[src/rtl/mem_access_unit_if.sv]
// Data-memory port bundle between the load/store unit (master) and data memory (slave).
// Latency: none, wires only.
// Backpressure: the master holds its request until the slave pulses dmem_resp.
interface mem_access_unit_if;
    logic [31:0] dmem_address;
    logic        dmem_read;
    logic        dmem_write;
    logic [3:0]  dmem_mbe;
    logic [31:0] dmem_wdata;
    logic [31:0] dmem_rdata;
    logic        dmem_resp;

    modport master (
        output dmem_address, dmem_read, dmem_write, dmem_mbe, dmem_wdata,
        input  dmem_rdata, dmem_resp
    );

    modport slave (
        input  dmem_address, dmem_read, dmem_write, dmem_mbe, dmem_wdata,
        output dmem_rdata, dmem_resp
    );
endinterface

[src/rtl/mem_access_unit.sv]
// RV32I data-memory access unit: aligned address, byte mask, lane-replicated store data, load extension.
// Latency: 3 cycles with a zero-wait memory (op, request, done), plus one per memory wait cycle.
// Backpressure: stall_o freezes the pipeline until dmem_resp or the MAX_WAIT watchdog; MEM_MISALIGN_TRAP_EN enables misalignment trapping.
module mem_access_unit #(
    parameter int unsigned MAX_WAIT = 255
) (
    input  logic                   clk,
    input  logic                   rst,
    input  logic                   valid_i,
    input  logic                   mem_read_i,
    input  logic                   mem_write_i,
    input  logic [2:0]             funct3_i,
    input  logic [31:0]            addr_i,
    input  logic [31:0]            wdata_i,
    mem_access_unit_if.master      dmem,
    output logic                   stall_o,
    output logic [31:0]            load_data_o,
    output logic                   load_valid_o,
    output logic                   timeout_o,
    output logic                   misaligned_o
);

    typedef enum logic [1:0] {IDLE, ACCESS, DONE} state_t;

    localparam logic [15:0] WAIT_LIMIT = 16'(MAX_WAIT);

    state_t      state;
    logic [31:0] addr_q;
    logic        read_q;
    logic        write_q;
    logic [3:0]  mbe_q;
    logic [31:0] wdata_q;
    logic [2:0]  funct3_q;
    logic [1:0]  off_q;
    logic        op_read_q;
    logic [15:0] wait_cnt;
    logic [31:0] load_data_q;
    logic        load_valid_q;
    logic        timeout_q;

    logic        op_present;
    logic [3:0]  mbe_c;
    logic [31:0] wdata_c;
    logic [7:0]  byte_sel;
    logic [15:0] half_sel;
    logic [31:0] load_ext;

    assign op_present = valid_i && (mem_read_i || mem_write_i);

    // Byte mask and lane-replicated store data for the incoming op; upper mask bits shift out.
    always_comb begin
        mbe_c   = 4'hF;
        wdata_c = wdata_i;
        case (funct3_i[1:0])
            2'b00: begin
                mbe_c   = 4'b0001 << addr_i[1:0];
                wdata_c = {4{wdata_i[7:0]}};
            end
            2'b01: begin
                mbe_c   = 4'b0011 << addr_i[1:0];
                wdata_c = {2{wdata_i[15:0]}};
            end
            default: begin
                mbe_c   = 4'hF;
                wdata_c = wdata_i;
            end
        endcase
    end

`ifdef MEM_MISALIGN_TRAP_EN
    logic misaligned_c;
    logic misaligned_q;
    assign misaligned_c = ((funct3_i[1:0] == 2'b01) && addr_i[0]) ||
                          ((funct3_i[1:0] == 2'b10) && (addr_i[1:0] != 2'b00));
    assign misaligned_o = misaligned_q;
`else
    assign misaligned_o = 1'b0;
`endif

    // Pick the addressed byte/half from the returned word and extend per the captured funct3.
    always_comb begin
        byte_sel = 8'(dmem.dmem_rdata >> {off_q, 3'b000});
        half_sel = 16'(dmem.dmem_rdata >> {off_q[1], 4'b0000});
        case (funct3_q)
            3'b000:  load_ext = {{24{byte_sel[7]}}, byte_sel};
            3'b100:  load_ext = {24'h0, byte_sel};
            3'b001:  load_ext = {{16{half_sel[15]}}, half_sel};
            3'b101:  load_ext = {16'h0, half_sel};
            default: load_ext = dmem.dmem_rdata;
        endcase
    end

    // Access FSM: capture in IDLE, hold request in ACCESS until resp/watchdog, release in DONE.
    always_ff @(posedge clk or posedge rst) begin
        if (rst) begin
            state        <= IDLE;
            addr_q       <= 32'h0;
            read_q       <= 1'b0;
            write_q      <= 1'b0;
            mbe_q        <= 4'h0;
            wdata_q      <= 32'h0;
            funct3_q     <= 3'b000;
            off_q        <= 2'b00;
            op_read_q    <= 1'b0;
            wait_cnt     <= 16'h0;
            load_data_q  <= 32'h0;
            load_valid_q <= 1'b0;
            timeout_q    <= 1'b0;
`ifdef MEM_MISALIGN_TRAP_EN
            misaligned_q <= 1'b0;
`endif
        end else begin
            load_valid_q <= 1'b0;
            timeout_q    <= 1'b0;
`ifdef MEM_MISALIGN_TRAP_EN
            misaligned_q <= 1'b0;
`endif
            case (state)
                IDLE: begin
                    if (op_present) begin
`ifdef MEM_MISALIGN_TRAP_EN
                        if (misaligned_c) begin
                            misaligned_q <= 1'b1;
                            state        <= DONE;
                        end else begin
`else
                        begin
`endif
                            addr_q    <= {addr_i[31:2], 2'b00};
                            mbe_q     <= mbe_c;
                            wdata_q   <= wdata_c;
                            funct3_q  <= funct3_i;
                            off_q     <= addr_i[1:0];
                            op_read_q <= mem_read_i;
                            read_q    <= mem_read_i;
                            write_q   <= !mem_read_i;
                            wait_cnt  <= 16'h0;
                            state     <= ACCESS;
                        end
                    end
                end
                ACCESS: begin
                    if (dmem.dmem_resp) begin
                        read_q  <= 1'b0;
                        write_q <= 1'b0;
                        if (op_read_q) begin
                            load_data_q  <= load_ext;
                            load_valid_q <= 1'b1;
                        end
                        state <= DONE;
                    end else if ((WAIT_LIMIT != 16'h0) && (wait_cnt == WAIT_LIMIT - 16'd1)) begin
                        read_q      <= 1'b0;
                        write_q     <= 1'b0;
                        load_data_q <= 32'h0;
                        timeout_q   <= 1'b1;
                        state       <= DONE;
                    end else begin
                        wait_cnt <= wait_cnt + 16'd1;
                    end
                end
                DONE: begin
                    state <= IDLE;
                end
                default: begin
                    state <= IDLE;
                end
            endcase
        end
    end

    // Stall while a new op is being accepted or a request is outstanding; reset forces it low.
    assign stall_o = (state == ACCESS) || ((state == IDLE) && op_present && !rst);

    assign dmem.dmem_address = addr_q;
    assign dmem.dmem_read    = read_q;
    assign dmem.dmem_write   = write_q;
    assign dmem.dmem_mbe     = mbe_q;
    assign dmem.dmem_wdata   = wdata_q;
    assign load_data_o       = load_data_q;
    assign load_valid_o      = load_valid_q;
    assign timeout_o         = timeout_q;

endmodule

[src/flat_wrapper.sv]
// flat-port wrapper written by rule: the top's interface ports become plain ports
module mem_access_unit_flat 
#(
    parameter int unsigned MAX_WAIT = 255
)
  (clk, rst, valid_i, mem_read_i, mem_write_i, funct3_i, addr_i, wdata_i, stall_o, load_data_o, load_valid_o, timeout_o, misaligned_o, dmem_dmem_address, dmem_dmem_read, dmem_dmem_write, dmem_dmem_mbe, dmem_dmem_wdata, dmem_dmem_rdata, dmem_dmem_resp);
  mem_access_unit_if dmem_i ();
  input  logic clk;
  input  logic rst;
  input  logic valid_i;
  input  logic mem_read_i;
  input  logic mem_write_i;
  input  logic [2:0] funct3_i;
  input  logic [31:0] addr_i;
  input  logic [31:0] wdata_i;
  output logic stall_o;
  output logic [31:0] load_data_o;
  output logic load_valid_o;
  output logic timeout_o;
  output logic misaligned_o;
  output wire logic [$bits(dmem_i.dmem_address)-1:0] dmem_dmem_address;
  output wire logic [$bits(dmem_i.dmem_read)-1:0] dmem_dmem_read;
  output wire logic [$bits(dmem_i.dmem_write)-1:0] dmem_dmem_write;
  output wire logic [$bits(dmem_i.dmem_mbe)-1:0] dmem_dmem_mbe;
  output wire logic [$bits(dmem_i.dmem_wdata)-1:0] dmem_dmem_wdata;
  input wire logic [$bits(dmem_i.dmem_rdata)-1:0] dmem_dmem_rdata;
  input wire logic [$bits(dmem_i.dmem_resp)-1:0] dmem_dmem_resp;
  assign dmem_dmem_address = dmem_i.dmem_address;
  assign dmem_dmem_read = dmem_i.dmem_read;
  assign dmem_dmem_write = dmem_i.dmem_write;
  assign dmem_dmem_mbe = dmem_i.dmem_mbe;
  assign dmem_dmem_wdata = dmem_i.dmem_wdata;
  assign dmem_i.dmem_rdata = dmem_dmem_rdata;
  assign dmem_i.dmem_resp = dmem_dmem_resp;
  mem_access_unit #(.MAX_WAIT(MAX_WAIT)) u_core (.clk(clk), .rst(rst), .valid_i(valid_i), .mem_read_i(mem_read_i), .mem_write_i(mem_write_i), .funct3_i(funct3_i), .addr_i(addr_i), .wdata_i(wdata_i), .dmem(dmem_i), .stall_o(stall_o), .load_data_o(load_data_o), .load_valid_o(load_valid_o), .timeout_o(timeout_o), .misaligned_o(misaligned_o));
endmodule
[config.mk]
export PLATFORM = asap7
export DESIGN_NAME = mem_access_unit_flat
export DESIGN_NICKNAME = d
export VERILOG_FILES = /design/src/rtl/mem_access_unit_if.sv /design/src/rtl/mem_access_unit.sv /design/src/flat_wrapper.sv
export SDC_FILE = /design/constraint.sdc
export NUM_CORES = 1
export LEC_CHECK = 0
export ABC_AREA = 1
export BUFFER_PORTS_ARGS = -buffer_cell BUFx4_ASAP7_75t_R
export CORE_MARGIN = 1.5
export CORE_UTILIZATION = 23
export CORNER = TC
export CTS_CLUSTER_DIAMETER = 30
export DETAILED_ROUTE_END_ITERATION = 10
export MAX_ROUTING_LAYER = M5
export PLACE_DENSITY_LB_ADDON = 0.2
export SETUP_SLACK_MARGIN = 2.0
export SYNTH_ARGS = -nofsm -noshare
export SYNTH_HDL_FRONTEND = slang
export SYNTH_SLANG_ARGS = --single-unit
[constraint.sdc]
# times in ps, capacitances in fF
create_clock -name clk -period 685 [get_ports clk]
set_clock_uncertainty 5 [all_clocks]
set_input_delay 68.5 -clock clk [delete_from_list [all_inputs] [get_ports clk]]
set_output_delay 68.5 -clock clk [all_outputs]
set_load 1 [all_outputs]
==> impl_metrics.ini, run 1 <==
[outcome]
status = finished, final reports clean

[routing]
wl_per_cell_um = 2.268
vias_per_cell = 6.041
drtAntennaViolNets = 0
first_pass_iters = 4
drc = 0
totalWireLength_mm = 2.955
drt-initial-drc-count = 101
dr_total_vias = 7871

[floorplanning]
row_count = 79
core-area_um2 = 461.9
initial_core_util_pct = 23.45
die_h_um = 24.70
io_pins = 211
die_x_um = 24.70
die_area_um2 = 610.2

[critical_path]
critPathLaunchType = flip-flop
timing.rr.end = u_core.load_data_o[17]$_DFFE_PP0P_
r2r_slack_ps = 244
slowest_stage = DFFASRHQNx1
worstRegToRegCells = 8
end_kind = output pin
arrival_ps = 373
path_class = reg2out
worstPathCellList = NAND2x1 -> NOR2x1 -> BUFx6f -> AO21x1 -> BUFx4
cp.required_ps = 612
worst-path-buf-inv = 2
path_depth = 5
crit-reg2reg-launch = u_core.funct3_q[1]$_DFFE_PP0P_
slowest_delay_ps = 70
cp_top_family = flip-flops
crit_fanout = 121

[synth]
yosys_most_used_dff = DFFASRHQNx1
synth_common_cells = INVx1, DFFASRHQNx1, NOR2x1, AO21x1, OAI21x1
yosysSeqAreaShare_pct = 44.09
yosys.area.top_type_share_pct = 44.09
synth_async_sr_flop_share_pct = 100.0
synth_compound_area_share_pct = 22.56
syn_inst = 817
yosysMostFrequentCell = INVx1
synth_top_area_cell = DFFASRHQNx1
post_synth_num_cell_types = 32
avgSynthCellArea_um2 = 0.1326
yosysWarnings = 1
synth.top_cells.by_area = DFFASRHQNx1, NOR2x1, OAI21x1
synth-xor-area-share_pct = 0
synthAdderAreaFrac_pct = 0
synth_comb_area_leader = simple AND/OR/NAND/NOR gates
syn_area_um2 = 108.3
synthSimpleGateAreaFrac_pct = 22.75
yosys_register_bits = 126

[cts]
cts_resized = 0
postCtsSetupBuffers = 0
path_clk_slew_ps = 13
clockBufferDepth = 2
clock_sinks = 126
clockRootBuffer = BUFx8
postCtsHoldBufs = 0
cts_tree = built
clock_latency_ps = 79
cts_max_level = 4
cts_buffers = 17

[hold_path]
whs_endpoint = u_core.dmem.dmem_address[13]$_DFFE_PP0P_
hp-start = addr_i[13]
holdPathStages = 2
hold_class = in2reg

[place]
dpl_cell_area_um2 = 136.2
dp_cells = 1270
dp_worst_setup_slack_ps = 243.5
gp_congestion = 0.6055
dp.final_hpwl_mm = 2.251
io_buffer_count = 207

[final_layout]
final_cell_count_no_fill = 1303
drive_gt1_share_pct = 28.47
nets = 1237
nFillCells = 2251
antennaDiodeCount = 0
syn_to_final_growth_pct = 32.46
design_area_um2 = 143.5
final_core_util_pct = 31.07

[flow_run]
cap_violations = 0

[sta]
period_share_pct = 65.18
maxSlewViolCount = 0
period_minus_slack_ps = 446.5
max_slew_margin_pct = 3.087
tightest_slew_ps = 310.1
rsz0062_at_grt = false
setup_viol = 0
setup-tns-final_ps = 0
finalWorstSetupSlack_ps = 238.5
hold_ws_ps = 12.12
hold_viol_final = 0
fmax_mhz = 2240

[grt]
grt_pass1_wl_mm = 4.415
grt_overflow = 0
grt_use_total_pct = 7.656
grt_max_degree = 122
grt_pass1_vias = 7476

[power_and_ir_drop]
p_per_area_nw_per_um2 = 8840
sw_frac_of_total_pct = 35.55
power_frac_comb_pct = 43.2
ir_worst_vdd_mv = 3.103
design_power_total_mw = 1.268
intPower_mw = 0.8174
pwr-share-clk_pct = 24.6
leakagePower_nw = 102.9
p_switching_mw = 0.4509
seqPwrFrac_pct = 32.1
-- final cells by class --
type                       count  area [µm²]  area share (%)
tie                          129       5.642           3.932
inverter                     169       7.552           5.263
clock inverter                 7      0.5686          0.3963
multi-input combinational    477       49.08           34.20
clock buffer                  25       6.619           4.613
timing repair buffer         212       21.67           15.10
sequential                   126       47.76           33.29
tap                          158       4.607           3.211
-- metal layers --
layer  wire length, µm  track usage [%]
M3                1271            10.35
M4                 411            4.411
M5                 117            1.861
M6                   0                -
M2                1154            12.60
M7                   0                -
-- how the worst max path moves through the flow --
stage	startpoint	end	slack, ps
final	u_core.state[0]$_DFFE_PP0P_	stall_o	239
after CTS	u_core.funct3_q[1]$_DFFE_PP0P_	u_core.load_data_o[30]$_DFFE_PP0P_	246
after global routing	u_core.state[1]$_DFFE_PP0P_	u_core.load_data_o[15]$_DFFE_PP0P_	224
after global placement	u_core.state[1]$_DFFE_PP0P_	u_core.load_data_o[7]$_DFFE_PP0P_	253
after floorplan	rst	stall_o	93
after detailed placement	u_core.funct3_q[1]$_DFFE_PP0P_	u_core.load_data_o[30]$_DFFE_PP0P_	244
-- flip-flops by register name (all words and copies together), names as in the netlist --
name,cells
u_core.dmem.dmem_address,30
u_core.dmem.dmem_mbe,4
u_core.dmem.dmem_read,1
u_core.dmem.dmem_wdata,32
u_core.dmem.dmem_write,1
u_core.funct3_q,3
u_core.load_data_o,32
u_core.load_valid_o,1
u_core.off_q,2
u_core.op_read_q,1
u_core.state,2
u_core.timeout_o,1
u_core.wait_cnt,16
-- power by group through the flow --
stage               Clock (mW)  Combinational, mW  Sequential (mW)
global route             0.326              0.584            0.414
global placement             0              0.555            0.411
finish                   0.312              0.549            0.408
floorplan                    0              0.375            0.388
CTS                      0.317              0.557            0.408
detailed placement           0              0.556            0.411
-- layout by cell type, fill, tap and decap left out, types with 5 or more instances in the layout --
cell	n
AO21x1	80
AND3x1	8
OAI22x1	14
BUFx16f	16
INVx2	8
INVx1	160
AO221x1	16
BUFx4	207
NAND2x1	62
AND2x2	43
NOR2x2	5
DFFASRHQNx1	126
NAND3x1	17
TIEHIx1	126
OAI21x1	71
OA21x2	15
NAND2x2	6
NOR2x1	109
AOI21x1	14
-- cell families (layout without fill, tap and decap cells) --
logic type      count (synthesis)  count (layout)
compound gates                220             220
other cells                     2             129
flops                         126             126
buf+inv                       212             413
simple gates                  257             257
Note: power is estimated with default switching activity, not from simulation.
==> run 2, diff against run 1 <==
==> constraint.sdc (replaced) <==
# times in ps, capacitances in fF
create_clock -name clk -period 465 [get_ports clk]
set_clock_uncertainty 5 [all_clocks]
set_input_delay 46.5 -clock clk [delete_from_list [all_inputs] [get_ports clk]]
set_output_delay 46.5 -clock clk [all_outputs]
set_load 1 [all_outputs]
==> run 2 against run 1 <==
  * Critical path type unchanged
  * Core utilization up 1.1 points
  * Non-clock buffer count up 68
  * Sequential share of layout area down 1.2 points
  * Largest power group unchanged
==> impl_metrics.ini, run 2 (synthesis results as in run 1) <==
[outcome]
status = finished, final reports clean

[routing]
vias_per_cell = 5.947
wl_per_cell_um = 2.197
drt-initial-drc-count = 182
first_pass_iters = 4
dr_total_vias = 8148
drc = 0
totalWireLength_mm = 3.010
drtAntennaViolNets = 0

[sta]
hold_viol_final = 0
tightest_slew_ps = 215.9
period_share_pct = 83.71
max_slew_margin_pct = 32.53
period_minus_slack_ps = 389.3
setup-tns-final_ps = 0
fmax_mhz = 2569
maxSlewViolCount = 0
rsz0062_at_grt = false
setup_viol = 0

[grt]
grt_pass1_vias = 7820
grt_max_degree = 96
grt_pass1_wl_mm = 4.541
grt_use_total_pct = 7.786
grt_overflow = 0

[power_and_ir_drop]
leakagePower_nw = 108.3
p_per_area_nw_per_um2 = 12740
ir_worst_vdd_mv = 4.036

[critical_path]
path_class = reg2out
cp.required_ps = 414
arrival_ps = 338
worstSetupStartpoint = u_core.state[0]$_DFFE_PP0P_
crit-reg2reg-launch = u_core.state[1]$_DFFE_PP0P_
end_kind = output pin
crit_fanout = 33
critPathLaunchType = flip-flop

[cts]
clockBufferDepth = 2
clockRootBuffer = BUFx8
cts_tree = built
postCtsHoldBufs = 64
cts_resized = 0
cts_buffers = 17
path_clk_slew_ps = 13
clock_sinks = 126
postCtsSetupBuffers = 0
clock_latency_ps = 79
cts_max_level = 4

[place]
io_buffer_count = 207
gp_congestion = 0.5867
dp_cells = 1274
dp.final_hpwl_mm = 2.262

[final_layout]
syn_to_final_growth_pct = 37.31
final_cell_count_no_fill = 1370
final_common_cell = BUFx4
drive_gt1_share_pct = 32.43
layout.cells.most_common_list = BUFx4, INVx1, DFFASRHQNx1, TIEHIx1, NOR2x1
antennaDiodeCount = 0
nets = 1305

[hold_path]
hp-start = valid_i
hold_class = in2reg

[floorplanning]
io_pins = 211
die_area_um2 = 610.2
core-area_um2 = 461.9
initial_core_util_pct = 23.45
die_h_um = 24.70
die_x_um = 24.70
row_count = 79

[flow_run]
cap_violations = 0
run 2: cell types whose count changed in the layout (fill, tap and decap cells not counted):
cell / before / now
INVx4: 3 / 2
INVx5: 1 / 3
BUFx10: 4 / 6
BUFx3: 2 / 6
BUFx2: 3 / 66
INVx3: 4 / 1
run 2: cell type report:
class | count | area, µm²
clock buffer | 26 | 6.955
clock inverter | 5 | 0.4666
fill | 2261 | 313.1
inverter | 169 | 7.552
multi-input combinational | 477 | 49.08
sequential | 126 | 47.76
tap | 158 | 4.607
tie | 129 | 5.642
timing repair buffer | 280 | 26.68
run 2: metrics by stage:
stage	power [mW]	hold WS (ps)	setup WS [ps]	util (%)	instance area (µm²)
detailed placement	1.425	52.15	126.5	29.57	136.6
global route	1.980	0.9547	57.03	32.20	148.7
finish	1.895	3.156	75.74	32.20	148.7
CTS	1.920	0.5538	66.58	32.19	148.7
global placement	1.425	51.73	130.7	29.57	136.6
floorplan	1.122	49.40	125.4	-	113.9
run 2: layer usage:
layer	track usage [%]	wire length (µm)	part of all wire [%]	vias up
M2	13.64	1249	41	4462
M7	-	0	0	-
M3	10.32	1257	42	407
M5	1.660	109	3.6	0
M1	-	-	-	3192
M6	-	0	0	0
M4	4.098	394	13	87
run 2: worst max-delay path: stages (launching register included):
cell	delay, ps
DFFASRHQNx1	70
NAND2x1	26
NOR2x1	34
BUFx3	57
AO21x1	40
BUFx4	28
run 2: report_power, final:
part | internal, mW | switching (mW)
sequential | 0.485 | 0.0989
clock | 0.318 | 0.157
combinational | 0.424 | 0.413
run 2: final timing paths:
kind                       slack (ps)  depth (start not counted)                                 end
max                                76                          5                             stall_o
min                                 3                          4  u_core.dmem.dmem_write$_DFFE_PP0P_
max reg2reg                       122                          8     u_core.wait_cnt[12]$_DFFE_PP0P_
min reg2reg                        51                          1  u_core.load_data_o[14]$_DFFE_PP0P_
max in group asynchronous         292                          5       u_core.load_valid_o$_DFF_PP0_
min in group asynchronous          17                          4         u_core.state[0]$_DFFE_PP0P_
==> run 3, diff against run 2 <==
--- a/config.mk
+++ b/config.mk
@@ -5,7 +5,7 @@
 export SDC_FILE = /design/constraint.sdc
 export NUM_CORES = 1
 export LEC_CHECK = 0
-export ABC_AREA = 1
+export ABC_AREA = 0
 export BUFFER_PORTS_ARGS = -buffer_cell BUFx4_ASAP7_75t_R
 export CORE_MARGIN = 1.5
 export CORE_UTILIZATION = 23
==> constraint.sdc (replaced) <==
# times in ps, capacitances in fF
create_clock -name clk -period 400 [get_ports clk]
set_clock_uncertainty 5 [all_clocks]
set_input_delay 40 -clock clk [delete_from_list [all_inputs] [get_ports clk]]
set_output_delay 40 -clock clk [all_outputs]
set_load 1 [all_outputs]
==> run 3 against run 2 <==
  * Cell count shrank 5.4%
  * Cell area shrank 6.2%
  * Global-route usage grew 0.19 points
  * Synthesized cell count shrank 12%
  * Clock power shrank 17%
  * Sequential power grew 0.9%
  * Wire length shrank 5.5%
  * Combinational power shrank 18%
  * Register-to-register slack lost 84 ps
  * Sequential share of layout area grew 2.1 points
  * Core utilization grew 0.74 points
  * Flip-flop and latch count is the same
  * Critical endpoint is now u_core.wait_cnt[15]$_DFFE_PP0P_
  * Largest power group unchanged
==> impl_metrics.ini, run 3 <==
[outcome]
status = finished, final reports clean

[grt]
grt_overflow = 0
grt_use_total_pct = 7.977
grt_pass1_wl_mm = 4.300
grt_max_degree = 54
grt_pass1_vias = 7577

[final_layout]
syn_to_final_growth_pct = 41.91
drive_gt1_share_pct = 46.07
nets = 1237
layout.cells.most_common_list = BUFx4, INVx1, DFFASRHQNx1, TIEHIx1, BUFx2
final_common_cell = BUFx4
antennaDiodeCount = 0
design_area_um2 = 139.5

[synth]
yosysMostFrequentCell = INVx1
synth.top_cells.by_area = DFFASRHQNx1, OA21x2, INVx1
yosysSeqAreaShare_pct = 48.61
syn_area_um2 = 98.27
yosys_most_used_dff = DFFASRHQNx1
yosysWarnings = 1
post_synth_num_cell_types = 32
synth_common_cells = INVx1, DFFASRHQNx1, OA21x2, AO21x1, NAND2x1
syn_inst = 717
yosys_register_bits = 126
synth_top_area_cell = DFFASRHQNx1
avgSynthCellArea_um2 = 0.1371
yosys.area.top_type_share_pct = 48.61
synth_async_sr_flop_share_pct = 100.0

[cts]
cts_tree = built
cts_max_level = 4
path_clk_slew_ps = 15
cts_resized = 0
clockRootBuffer = BUFx4
cts_buffers = 17
clockBufferDepth = 2
clock_sinks = 126
clock_latency_ps = 84

[critical_path]
arrival_ps = 420
crit-reg2reg-launch = u_core.wait_cnt[0]$_DFFE_PP0P_
end_kind = flip-flop
r2r_slack_ps = 39
critPathLaunchType = flip-flop
cp.required_ps = 459
worstRegToRegCells = 6
crit_fanout = 8
path_class = reg2reg
timing.rr.end = u_core.wait_cnt[15]$_DFFE_PP0P_

[sta]
hold_ws_ps = 6.099
tightest_slew_ps = 165.8
max_slew_margin_pct = 48.20
period_share_pct = 90.29
rsz0062_at_grt = false
hold_viol_final = 0
maxSlewViolCount = 0
setup-tns-final_ps = 0
period_minus_slack_ps = 361.2
fmax_mhz = 2769
setup_viol = 0
finalWorstSetupSlack_ps = 38.84

[hold_path]
hold_class = in2reg
whs_endpoint = u_core.load_data_o[9]$_DFFE_PP0P_
holdPathStages = 3
hp-start = dmem_dmem_rdata[9]

[routing]
wl_m2_mm = 1.179
drt-initial-drc-count = 141
first_pass_iters = 4
dr_total_vias = 7936
wl_m4_um = 322
vias_per_cell = 6.123
totalWireLength_mm = 2.845
wl_per_cell_um = 2.195
drtAntennaViolNets = 0
drc = 0
dr_wl_m3_mm = 1.246

[power_and_ir_drop]
power_frac_comb_pct = 41.2
intPower_mw = 1.150
leakagePower_nw = 106.4
design_power_total_mw = 1.673
pwr-share-clk_pct = 23.5
seqPwrFrac_pct = 35.2
p_switching_mw = 0.5231
p_per_area_nw_per_um2 = 11990
sw_frac_of_total_pct = 31.27
ir_worst_vdd_mv = 2.856

[floorplanning]
initial_core_util_pct = 23.22
die_x_um = 23.67
die_h_um = 23.67
die_area_um2 = 560.3
core-area_um2 = 423.3
io_pins = 211
row_count = 76

[flow_run]
cap_violations = 0

[place]
dp_worst_setup_slack_ps = 43.47
gp_congestion = 0.5955
io_buffer_count = 207
dpl_cell_area_um2 = 127.6
dp.final_hpwl_mm = 2.105
[run 3: power groups by stage]
| stage | clock network (mW) | logic, mW | registers, mW |
|---|---|---|---|
| finish | 0.393 | 0.690 | 0.589 |
| global route | 0.418 | 0.735 | 0.597 |
| CTS | 0.404 | 0.703 | 0.590 |
| detailed placement | 0 | 0.686 | 0.596 |
| global placement | 0 | 0.684 | 0.597 |
| floorplan | 0 | 0.413 | 0.581 |
[run 3: what timing repair did]
| action | CTS | global route |
|---|---|---|
| hold endpoints to repair | 137 | 3 |
| hold buffers | 90 | 3 |
| setup buffers | 0 | 0 |
[run 3: per-layer routing]
metal  vias to the layer above  part of all wire [%]  track usage (%)
M4                          93                    11            3.453
M5                           0                   3.4            1.550
M1                        3022                     -                -
M2                        4405                    41            14.17
M6                           0                     0                -
M3                         416                    44            11.06
M7                           -                     0                -
[run 3: metrics by stage]
step                util [%]  std cells
finish                 32.95       1296
detailed placement     30.15       1172
CTS                    32.89       1293
global route           32.95       1296
floorplan                  -        844
global placement       30.15       1172
[run 3: cell type report]
type                            instances  area (µm²)
Timing Repair Buffer                  314       29.54
Tie cell                              129       5.642
Clock buffer                           27       4.768
Sequential cell                       126       47.76
Multi-Input combinational cell        404       40.84
Fill cell                            2098       283.8
Clock inverter                          4      0.2916
Inverter                              140       6.182
Tap cell                              152       4.432
[run 3: worst max path at each step]
stage                                         startpoint                                       end  slack [ps]  depth (start not counted)
after global routing      u_core.wait_cnt[0]$_DFFE_PP0P_           u_core.wait_cnt[15]$_DFFE_PP0P_          29                          6
after global placement    u_core.wait_cnt[0]$_DFFE_PP0P_           u_core.wait_cnt[15]$_DFFE_PP0P_          46                          6
after floorplan                                      rst  u_core.dmem.dmem_address[10]$_DFFE_PP0P_          16                          1
after CTS                 u_core.wait_cnt[0]$_DFFE_PP0P_           u_core.wait_cnt[15]$_DFFE_PP0P_          39                          6
final                     u_core.wait_cnt[0]$_DFFE_PP0P_           u_core.wait_cnt[15]$_DFFE_PP0P_          39                          6
after detailed placement  u_core.wait_cnt[0]$_DFFE_PP0P_           u_core.wait_cnt[15]$_DFFE_PP0P_          43                          6
[run 3: worst max-delay path, stage by stage, from the launching register on]
cell and delay (ps):
DFFASRHQNx1 86, OR4x1 55, OR2x2 29, OR5x1 59, OR5x1 53, XOR2x2 36, AND2x4 18
[run 3: kinds of logic (layout without fill, tap and decap cells)]
logic type,Yosys count,count (layout),synth area share [%]
xor gates and xnor gates,8,8,1.306
and+or+nand+nor,182,182,16.56
buffers and inverters,185,485,9.763
other,2,129,0.08902
AOI/OAI and AO/OA,214,214,23.68
DFF,126,126,48.61
